[config.mk]
export PLATFORM = asap7
export DESIGN_NAME = sr_drive_seq
export DESIGN_NICKNAME = d
export VERILOG_FILES = /design/src/rtl/sr_drive_pkg.sv /design/src/rtl/sr_sync.sv /design/src/rtl/sr_drive_seq.sv
export SDC_FILE = /design/constraint.sdc
export NUM_CORES = 1
export LEC_CHECK = 0
export BUFFER_PORTS_ARGS = -buffer_cell BUFx2_ASAP7_75t_R
export CORE_AREA = 1.5 1.5 6.7 6.9
export CORNER = BC
export CTS_CLUSTER_DIAMETER = 50
export CTS_CLUSTER_SIZE = 30
export DETAILED_ROUTE_END_ITERATION = 12
export DIE_AREA = 0 0 8.2 8.4
export PLACE_DENSITY = 0.75
export RECOVER_POWER = 25
export SLEW_MARGIN = 20
export SYNTH_ARGS = -nofsm -noshare
export SYNTH_HDL_FRONTEND = slang
export SYNTH_HIERARCHICAL = 1
export SYNTH_MINIMUM_KEEP_SIZE = 0
export SYNTH_SLANG_ARGS = --single-unit
[constraint.sdc]
# times in ps, capacitances in fF
create_clock -name clk -period 240 [get_ports clk]
set_clock_uncertainty 10 [all_clocks]
set_input_delay 12 -clock clk [delete_from_list [all_inputs] [get_ports clk]]
set_output_delay 12 -clock clk [all_outputs]
set_load 5 [all_outputs]
[src/rtl/sr_drive_pkg.sv]
// Shared definitions for the SR latch drive sequencer: op encodings, FSM states
// and the width of the optional error counter.
package sr_drive_pkg;

  localparam logic [1:0] OP_HOLD   = 2'b00;
  localparam logic [1:0] OP_RESET  = 2'b01;
  localparam logic [1:0] OP_SET    = 2'b10;
  localparam logic [1:0] OP_TOGGLE = 2'b11;

  localparam int ERR_CNT_W = 8;

  typedef enum logic [2:0] {
    ST_IDLE,
    ST_GUARD,
    ST_PULSE,
    ST_WAIT_Q,
    ST_RESP
  } state_t;

endpackage

[src/rtl/sr_sync.sv]
// Multi-flop synchronizer for one asynchronous latch output; clears to 0 on reset.
module sr_sync #(
  parameter int STAGES = 2
) (
  input  logic clk,
  input  logic rst_n,
  input  logic din,
  output logic dout
);

  logic [STAGES-1:0] sync_p;

  always_ff @(posedge clk or negedge rst_n) begin
    if (!rst_n) sync_p <= '0;
    else        sync_p <= {sync_p[STAGES-2:0], din};
  end

  assign dout = sync_p[STAGES-1];

endmodule

[src/rtl/sr_drive_seq.sv]
// Sequencer turning set/reset/toggle/hold requests into guarded s/r pulses for an
// SR latch and confirming q/q_bar. Optional error counter: SR_DRIVE_ERR_CNT_EN.
module sr_drive_seq
  import sr_drive_pkg::*;
#(
  parameter int PULSE_CYCLES   = 4,
  parameter int GUARD_CYCLES   = 1,
  parameter int TIMEOUT_CYCLES = 16,
  parameter int SYNC_STAGES    = 2
) (
  input  logic       clk,
  input  logic       rst_n,
  input  logic       req_valid,
  output logic       req_ready,
  input  logic [1:0] req_op,
  output logic       resp_valid,
  input  logic       resp_ready,
  output logic       resp_err,
  output logic       resp_q,
  output logic       s,
  output logic       r,
  input  logic       q,
  input  logic       q_bar
`ifdef SR_DRIVE_ERR_CNT_EN
  ,
  input  logic                 err_clr,
  output logic [ERR_CNT_W-1:0] err_cnt
`endif
);

  localparam int CNT_PG  = (PULSE_CYCLES > GUARD_CYCLES) ? PULSE_CYCLES : GUARD_CYCLES;
  localparam int CNT_MAX = (CNT_PG > TIMEOUT_CYCLES) ? CNT_PG : TIMEOUT_CYCLES;
  localparam int CNT_W   = $clog2(CNT_MAX + 1);

  localparam logic [CNT_W-1:0] CNT_TOP      = CNT_W'(CNT_MAX);
  localparam logic [CNT_W-1:0] PULSE_LAST   = CNT_W'(PULSE_CYCLES - 1);
  localparam logic [CNT_W-1:0] GUARD_LAST   = CNT_W'((GUARD_CYCLES > 0) ? GUARD_CYCLES - 1 : 0);
  localparam logic [CNT_W-1:0] TIMEOUT_LAST = CNT_W'(TIMEOUT_CYCLES - 1);

  state_t           state, state_nxt;
  logic [CNT_W-1:0] cnt, cnt_nxt;
  logic             tgt, tgt_nxt;
  logic             err_nxt, q_nxt;
  logic             q_s, qb_s;

  sr_sync #(.STAGES(SYNC_STAGES)) u_sync_q  (.clk(clk), .rst_n(rst_n), .din(q),     .dout(q_s));
  sr_sync #(.STAGES(SYNC_STAGES)) u_sync_qb (.clk(clk), .rst_n(rst_n), .din(q_bar), .dout(qb_s));

  // s/r come straight from the next state, so only one of them can ever be set.
  always_ff @(posedge clk or negedge rst_n) begin
    if (!rst_n) begin
      state      <= ST_IDLE;
      cnt        <= '0;
      tgt        <= 1'b0;
      s          <= 1'b0;
      r          <= 1'b0;
      req_ready  <= 1'b0;
      resp_valid <= 1'b0;
      resp_err   <= 1'b0;
      resp_q     <= 1'b0;
    end else begin
      state      <= state_nxt;
      cnt        <= cnt_nxt;
      tgt        <= tgt_nxt;
      s          <= (state_nxt == ST_PULSE) &&  tgt_nxt;
      r          <= (state_nxt == ST_PULSE) && !tgt_nxt;
      req_ready  <= (state_nxt == ST_IDLE);
      resp_valid <= (state_nxt == ST_RESP);
      resp_err   <= err_nxt;
      resp_q     <= q_nxt;
    end
  end

  always_comb begin
    state_nxt = state;
    tgt_nxt   = tgt;
    err_nxt   = resp_err;
    q_nxt     = resp_q;
    cnt_nxt   = (cnt == CNT_TOP) ? cnt : cnt + 1'b1;
    unique case (state)
      ST_IDLE: begin
        cnt_nxt = '0;
        if (req_valid && req_ready) begin
          case (req_op)
            OP_SET:    tgt_nxt = 1'b1;
            OP_RESET:  tgt_nxt = 1'b0;
            OP_TOGGLE: tgt_nxt = ~q_s;
            default:   tgt_nxt = tgt;
          endcase
          if (req_op == OP_HOLD) begin
            state_nxt = ST_RESP;
            err_nxt   = 1'b0;
            q_nxt     = q_s;
          end else if (GUARD_CYCLES > 0) begin
            state_nxt = ST_GUARD;
          end else begin
            state_nxt = ST_PULSE;
          end
        end
      end
      ST_GUARD: begin
        if (cnt == GUARD_LAST) begin
          state_nxt = ST_PULSE;
          cnt_nxt   = '0;
        end
      end
      ST_PULSE: begin
        if (cnt == PULSE_LAST) begin
          state_nxt = ST_WAIT_Q;
          cnt_nxt   = '0;
        end
      end
      ST_WAIT_Q: begin
        // Both rails must agree with the target; a stuck or split latch times out.
        if (q_s == tgt && qb_s == ~tgt) begin
          state_nxt = ST_RESP;
          err_nxt   = 1'b0;
          q_nxt     = q_s;
          cnt_nxt   = '0;
        end else if (cnt == TIMEOUT_LAST) begin
          state_nxt = ST_RESP;
          err_nxt   = 1'b1;
          q_nxt     = q_s;
          cnt_nxt   = '0;
        end
      end
      ST_RESP: begin
        cnt_nxt = '0;
        if (resp_ready) state_nxt = ST_IDLE;
      end
      default: state_nxt = ST_IDLE;
    endcase
  end

`ifdef SR_DRIVE_ERR_CNT_EN
  always_ff @(posedge clk or negedge rst_n) begin
    if (!rst_n)
      err_cnt <= '0;
    else if (err_clr)
      err_cnt <= '0;
    else if (resp_valid && resp_ready && resp_err && err_cnt != {ERR_CNT_W{1'b1}})
      err_cnt <= err_cnt + 1'b1;
  end
`endif

endmodule

==> results of run 1 <==
power by group:
part	total (W)	leakage, nW	internal (W)	switching, W
clock network	0.0000495	0.130	0.0000171	0.0000324
registers	0.000155	1.98	0.000131	0.0000246
logic	0.000218	6.24	0.000102	0.000116
synthesized netlist by cell type:
cell | number | area share
AND2x2 | 3 | 0.019
AND3x1 | 9 | 0.057
AND4x1 | 1 | 0.0074
AND5x1 | 2 | 0.017
AO21x1 | 4 | 0.025
AO21x2 | 1 | 0.0074
AO31x2 | 1 | 0.017
AO32x1 | 2 | 0.017
AOI211x1 | 1 | 0.013
AOI21x1 | 1 | 0.0084
AOI22x1 | 1 | 0.011
BUFx3 | 1 | 0.0063
BUFx6f | 1 | 0.011
DFFASRHQNx1 | 18 | 0.49
INVx1 | 19 | 0.060
INVx3 | 4 | 0.021
NAND2x1 | 5 | 0.032
NOR2x1 | 4 | 0.025
NOR3x1 | 1 | 0.012
OA211x2 | 2 | 0.017
OA21x2 | 3 | 0.022
OAI21x1 | 2 | 0.017
OR2x2 | 1 | 0.0063
OR2x6 | 1 | 0.013
OR3x1 | 5 | 0.032
OR3x4 | 1 | 0.0095
OR4x2 | 1 | 0.0084
TIEHIx1 | 3 | 0.0095
XOR2x2 | 1 | 0.012
final timing paths:
path	start	end	slack (ps)	depth (start not counted)
setup reg to reg	cnt[2]	r	30	5
min in group asynchronous	rst_n	cnt[0]	7	4
hold / removal	req_op[1]	r	2	4
max in group asynchronous	rst_n	resp_q	198	4
hold reg to reg	u_sync_qb/sync_p[0]	u_sync_qb/sync_p[1]	25	1
setup / recovery	cnt[2]	r	30	5
stage by stage:
stage / util / setup WS (ps)
floorplan: - / 37.5
finish: 0.666 / 29.8
global route: 0.666 / 26.4
global placement: 0.622 / 35.6
CTS: 0.666 / 31.3
detailed placement: 0.622 / 33.3
area by class of cell:
class                   instances  area, um^2
fillers                       159        8.89
well taps                      38        1.11
flip-flops and latches         18        6.82
inverters                      23        1.12
multi-input cells              53        5.57
clock buffers                   3       0.219
tie cells                      18       0.787
repair buffers                 28        2.07
layer usage:
metal / up-vias / GRT usage / wire length (um)
M7: - / 0 / 0
M6: 0 / 0 / 0
M5: 0 / 0.0178 / 9
M4: 8 / 0.0177 / 22
M3: 59 / 0.0848 / 107
M2: 525 / 0.0953 / 87
M1: 392 / - / -
cell families after synthesis:
kind of cell,count (synthesis),share of synthesized area
DFF,18,0.492
other,3,0.00945
xor gates and xnor gates,1,0.0116
buffers and inverters,25,0.0977
AOI/OAI and AO/OA,18,0.153
and+or+nand+nor,34,0.236
repair_timing:
action | CTS | global route
hold buffers | 13 | 0
resized for setup | 0 | 0
endpoints found under the hold margin | 22 | 0
flip-flops by register name, indices dropped and copies added (netlist names):
register and count:
s 1, tgt 1, r 1, resp_valid 1, u_sync_q/sync_p 2, cnt 5, resp_err 1, u_sync_qb/sync_p 2
state 2, resp_q 1, req_ready 1
critical path: stages, from the launching register on:
cell         delay [ps]
DFFASRHQNx1          58
OR4x2                40
OR2x6                22
AO32x1               28
AOI211x1             19
AND3x1               20
==> flow_summary.toml, run 1 <==
[layout]
layout_common_cells = "BUFx2, INVx1, DFFASRHQNx1, TIEHIx1, AND3x1"
design_area_um2 = 17.7
nNetsFinal = 153
drive_gt1_frac = 0.350
n_antenna_cell = 0
area.growth.synth_to_final_pct = 27.5
final_cells = 181
final_common_cell = "BUFx2"

[power_and_ir_drop]
peakVddDrop_uv = 9530
p_per_area_nw_per_um2 = 23900
p_total_w = 0.000422
p_leak_nw = 8.35

[yosys]
synth_area_per_cell_um2 = 0.140
yosysSeqAreaShare = 0.492
synth_area_um2 = 13.9
ys_warn_count = 34
synthCells = 99
ys_ff_latch = 18
synth_cell_type_count = 29

[timing]
setup_violations = 0
post-route-period-util = 0.876
fin_hold_ws_ps = 1.92
hold_viol = 0
fin_tns_setup_ps = 0
fmax_mhz = 4760
fin_crit_ps = 210
rsz0062_at_grt = "false"
slew_headroom = 0.822
report.final.slew_viol_count = 0
max_slew.worst_pin.slew_ps = 57.0

[critical_path]
critPathLaunchType = "register"
path_max_fanout = 6
crit_path_end_kind = "register"
critPathKind = "reg2reg"
cp.arrival_ps = 219
critPathRequiredTime_ps = 249

[die]
die_h_um = 8.40
core-area_um2 = 26.6
die_width_um = 8.20
std_cell_rows = 19
die_area_um2 = 68.9
start_util = 0.522
io_pins = 14

[run_status]
status = "complete, no violations"

[clocking]
numCtsBuffers = 3
cts.path.max_buffers = 2
root_buffer = "BUFx2"
cts-htree-levels = 1
clock-sinks = 18
cts_tree = "built"
postCtsSetupRepairBufs = 0
clk_pin_slew_ps = 22
insertion_delay_ps = 33

[global_routing]
grt_pass1_vias = 923
grt_pass1_wl_um = 388
grtUsageTotal = 0.0440
grt-ovfl-total = 0
grt_max_degree = 19

[route]
routed_wl_um = 226
via_per_inst = 5.44
vias = 984
initialDrtViolationCount = 31
wire_per_inst_um = 1.25
drc = 0
ant_nets = 0
drt_first_pass_iters = 2

[placed_design]
dp_cells = 165
portBuffers = 13
dp_hpwl_um = 179
place_area_um2 = 16.5
place_congestion = 0.508

[min_path]
hold_class = "in2reg"

[run]
maxCapViolations = 0
Power figures use the tool's default switching activity.
==> run 2: changes to the inputs <==
ABC_AREA = 1   (was default)
CORE_AREA = 1.5 1.5 7 7.2   (was 1.5 1.5 6.7 6.9)
DIE_AREA = 0 0 8.5 8.7   (was 0 0 8.2 8.4)
PLACE_DENSITY = 0.73   (was 0.75)
==> run 2 against run 1 <==
Net effect: via count fell by 2.4%; register-to-register slack improved by 22 ps; combinational power rose by 28%; die area rose by 7.4%; synthesized cell count rose by 7.1%; power rose by 23%; sequential share of layout area fell by 3.1 points; largest cell class unchanged.
==> flow_summary.toml, run 2 <==
[clocking]
root_buffer = "BUFx2"
clk_pin_slew_ps = 24
cts.repair.resized = 0
cts-htree-levels = 1
numCtsBuffers = 3
cts.path.max_buffers = 2
clock-sinks = 18
cts_tree = "built"
insertion_delay_ps = 34

[critical_path]
critPathLaunchType = "register"
path_max_fanout = 7
critPathKind = "reg2reg"
critPathRequiredTime_ps = 259
crit_path_end_kind = "register"
cp.arrival_ps = 207

[global_routing]
grt_pass1_wl_um = 417
grt_max_degree = 19
grt_pass1_vias = 970
grt-ovfl-total = 0
grtUsageTotal = 0.0441

[yosys]
synth_cell_type_count = 27
yosysTopAreaCell = "DFFASRHQNx1"
synthFlopType = "DFFASRHQNx1"
synth_commonest_cells = "INVx1, DFFASRHQNx1, AOI21x1"
synth-async-reset-ratio = 1.00
yosysSeqAreaShare = 0.446
ys_ff_latch = 18
synthCells = 106
yosysMostFrequentCell = "INVx1"
synth.area.top_cells = "DFFASRHQNx1, AOI21x1, NAND3x1, INVx1, NOR2x2"
synth_area_per_cell_um2 = 0.144
ys_warn_count = 34
synth_top_area_share = 0.446
synth_area_um2 = 15.3

[placed_design]
dp_hpwl_um = 186
portBuffers = 13
place_congestion = 0.501
place_area_um2 = 17.9

[timing]
fmax_mhz = 5320
slew_headroom = 0.799
post-route-period-util = 0.783
setup_violations = 0
rsz0062_at_grt = "false"
fin_crit_ps = 188
fin_hold_ws_ps = 2.07
hold_viol = 0
max_slew.worst_pin.slew_ps = 64.2
report.final.slew_viol_count = 0
fin_tns_setup_ps = 0

[layout]
n_antenna_cell = 0
layout_common_cells = "BUFx2, INVx1, DFFASRHQNx1, TIEHIx1, AOI21x1"
fillers = 174
design_area_um2 = 19.3
area.growth.synth_to_final_pct = 25.9
final_common_cell = "BUFx2"
drive_gt1_frac = 0.347
fin_util = 0.654
regMostFlops = "cnt"
nNetsFinal = 159
largest_reg_flops = 5

[power_and_ir_drop]
peakVddDrop_uv = 11800
p_per_area_nw_per_um2 = 27000
p_leak_nw = 8.75

[die]
die_area_um2 = 74.0
io_pins = 14
core-area_um2 = 29.5
die_h_um = 8.70
die_width_um = 8.50
std_cell_rows = 20
start_util = 0.519

[route]
routed_wl_um = 233
ant_nets = 0
drc = 0
initialDrtViolationCount = 21
drt_first_pass_iters = 2
via_per_inst = 5.05
wire_per_inst_um = 1.23
vias = 960

[run]
maxCapViolations = 0

[min_path]
hold_class = "in2reg"

[run_status]
status = "complete, no violations"
run 2: changes by cell type after synthesis, sizes merged, moves of 2 or more:
| cell | delta |
|---|---|
| AOI21 | +9 |
| NAND3 | +7 |
| OR3 | -6 |
| AND3 | -5 |
| NOR2 | +5 |
| INV | +4 |
| OAI21 | +3 |
| AND5 | -2 |
| AO32 | -2 |
| OA21 | -2 |
| OA211 | -2 |
run 2: timing repair:
| action | CTS | global route |
|---|---|---|
| setup buffers | 0 | 0 |
| hold endpoints to repair | 23 | 0 |
| hold buffers | 13 | 0 |
| setup endpoints to repair | 0 | 0 |
run 2: kinds of logic after synthesis:
group | count (synthesis) | synth area share
AND/OR/NAND/NOR | 32 | 0.258
buffers and inverters | 28 | 0.100
AO/OA/AOI/OAI | 23 | 0.166
flip-flops | 18 | 0.446
other | 3 | 0.00858
XOR/XNOR | 2 | 0.0210
run 2: final cells by class:
type / count / area [um^2] / area share
Sequential cell: 18 / 6.82 / 0.354
Multi-Input combinational cell: 57 / 6.81 / 0.354
Timing Repair Buffer: 26 / 1.90 / 0.0984
Inverter: 27 / 1.39 / 0.0719
Tap cell: 40 / 1.17 / 0.0606
Tie cell: 18 / 0.787 / 0.0409
Clock buffer: 4 / 0.394 / 0.0204
run 2: worst max-delay path, cell delays in order, from the launching register on:
cell and delay [ps]:
DFFASRHQNx1 69, NAND3x2 29, AOI21x1 23, NAND2x2 21
AND2x2 22, OAI21x1 8
run 2: path summary, 6_finish.rpt:
path,start,endpoint,slack (ps),cells past startpoint
hold reg to reg,u_sync_qb/sync_p[0],u_sync_qb/sync_p[1],26,1
setup reg to reg,resp_valid,resp_err,52,5
max in group asynchronous,rst_n,cnt[1],200,4
setup / recovery,resp_valid,resp_err,52,5
min in group asynchronous,rst_n,u_sync_q/sync_p[1],6,4
hold / removal,req_op[0],state[0],2,5
run 2: per-stage QoR:
| stage | instances | power (W) | setup WS (ps) |
|---|---|---|---|
| CTS | 190 | 0.000523 | 52.3 |
| global route | 190 | 0.000540 | 45.6 |
| floorplan | 121 | 0.000416 | 63.8 |
| finish | 190 | 0.000520 | 52.1 |
| global placement | 173 | 0.000446 | 57.5 |
| detailed placement | 173 | 0.000449 | 53.7 |
run 2: per-layer routing:
layer  vias to the layer above  wire length, um  global-route usage
M2                         514               91              0.0968
M5                           0               10              0.0210
M7                           -                0                   0
M3                          44              112              0.0838
M1                         394                -                   -
M6                           0                0                   0
M4                           8               19              0.0149
run 2: report_power, final:
part	internal, W	switching, W
Combinational	0.000107	0.000171
Sequential	0.000135	0.0000355
Clock	0.0000356	0.0000360
==> run 3: changes to the inputs <==
clock period = 190 ps   (was 240 ps; I/O delays follow)
==> run 3 against run 2 <==
Net effect: via count up 3.1%; sequential share of layout area fell by 0.61 points; clock-buffer cell count is the same; sequential cell count unchanged; register-to-register slack lost 44 ps; utilization grew 1.1 points; critical endpoint unchanged.
==> flow_summary.toml, run 3 (synthesis results as in run 2) <==
[layout]
largest_reg_flops = 5
layout_common_cells = "BUFx2, INVx1, DFFASRHQNx1, TIEHIx1, AOI21x1"
regMostFlops = "cnt"
fillers = 152
n_antenna_cell = 0
design_area_um2 = 19.6
nNetsFinal = 163
final_cells = 194
drive_gt1_frac = 0.364
area.growth.synth_to_final_pct = 28.1
final_common_cell = "BUFx2"

[power_and_ir_drop]
peakVddDrop_uv = 15500
p_per_area_nw_per_um2 = 33900
p_leak_nw = 9.22

[route]
drt_first_pass_iters = 4
via_per_inst = 5.10
ant_nets = 0
wire_per_inst_um = 1.23
initialDrtViolationCount = 26
drc = 0
vias = 990
routed_wl_um = 239

[clocking]
numCtsBuffers = 3
cts-htree-levels = 1
cts.repair.resized = 0
insertion_delay_ps = 34
hold_buffers = 14
postCtsSetupRepairBufs = 0
clk_pin_slew_ps = 24
cts_tree = "built"
cts.path.max_buffers = 2
clock-sinks = 18
root_buffer = "BUFx2"

[global_routing]
grt_pass1_wl_um = 431
grtUsageTotal = 0.0456
grt_max_degree = 19
grt_pass1_vias = 989
grt-ovfl-total = 0

[timing]
fin_tns_setup_ps = 0
report.final.slew_viol_count = 0
setup_violations = 0
slew_headroom = 0.811
post-route-period-util = 0.960
rsz0062_at_grt = "false"
max_slew.worst_pin.slew_ps = 60.5
fmax_mhz = 5480
fin_crit_ps = 182
hold_viol = 0

[die]
std_cell_rows = 20
io_pins = 14
die_area_um2 = 74.0
core-area_um2 = 29.5
die_width_um = 8.50
die_h_um = 8.70
start_util = 0.519

[critical_path]
critPathKind = "reg2reg"
cp.arrival_ps = 194
crit_path_end_kind = "register"
path_max_fanout = 5
critPathLaunchType = "register"
critPathRequiredTime_ps = 201

[min_path]
hold_class = "in2async"

[placed_design]
dp_cells = 176
dp_hpwl_um = 188
portBuffers = 13
place_area_um2 = 18.2
place_congestion = 0.504

[run]
maxCapViolations = 0

[run_status]
status = "complete, no violations"
==> run 3: cell count changes in the layout (fill, tap and decap cells not counted), sizes merged <==
cell | previous run | this run
BUF | 30 | 34
==> run 3: per-layer routing <==
metal | part of all wire | up-vias | wire length, um | global-route usage
M1 | - | 402 | - | -
M3 | 0.48 | 49 | 115 | 0.0842
M4 | 0.092 | 8 | 22 | 0.0166
M5 | 0.042 | 0 | 10 | 0.0210
M6 | 0 | 0 | 0 | 0
M2 | 0.38 | 531 | 90 | 0.103
M7 | 0 | - | 0 | 0
==> run 3: where the power goes <==
part / leakage (nW) / internal, W / switching (W)
logic: 6.96 / 0.000140 / 0.000219
registers: 1.98 / 0.000170 / 0.0000439
clock network: 0.283 / 0.0000450 / 0.0000454
total: 9.22 / 0.000356 / 0.000309
==> run 3: critical path: stages (launching register included) <==
cell         delay [ps]
DFFASRHQNx1          57
NOR3x1               25
NAND3x1              31
NAND2x2              15
AND2x2               21
OAI21x1               9
==> run 3: layout make-up <==
type                            count  area (um^2)  area share
Clock buffer                        4        0.394      0.0201
Inverter                           27         1.39      0.0707
Multi-Input combinational cell     57         6.81       0.347
Sequential cell                    18         6.82       0.348
Tap cell                           40         1.17      0.0595
Tie cell                           18        0.787      0.0402
Timing Repair Buffer               30         2.23       0.114
==> run 3: worst paths after layout <==
kind | start | endpoint | slack [ps] | cells after the start
max in group asynchronous | rst_n | cnt[1] | 152 | 4
worst min-delay path | rst_n | u_sync_qb/sync_p[0] | 3 | 4
worst min register to register | u_sync_qb/sync_p[0] | u_sync_qb/sync_p[1] | 25 | 1
min in group clk | resp_ready | resp_valid | 5 | 5
worst max-delay path | cnt[2] | resp_err | 8 | 5
worst max register to register | cnt[2] | resp_err | 8 | 5
==> run 3: metrics by stage <==
step                setup WS [ps]  hold slack, ps  power (W)  utilization
CTS                          6.89            4.24   0.000668        0.665
global placement             10.9           0.664   0.000570        0.617
detailed placement           9.53           0.663   0.000574        0.617
finish                       7.61            3.15   0.000664        0.665
floorplan                    13.8           -17.4   0.000525            -
global route                0.879            3.16   0.000691        0.665
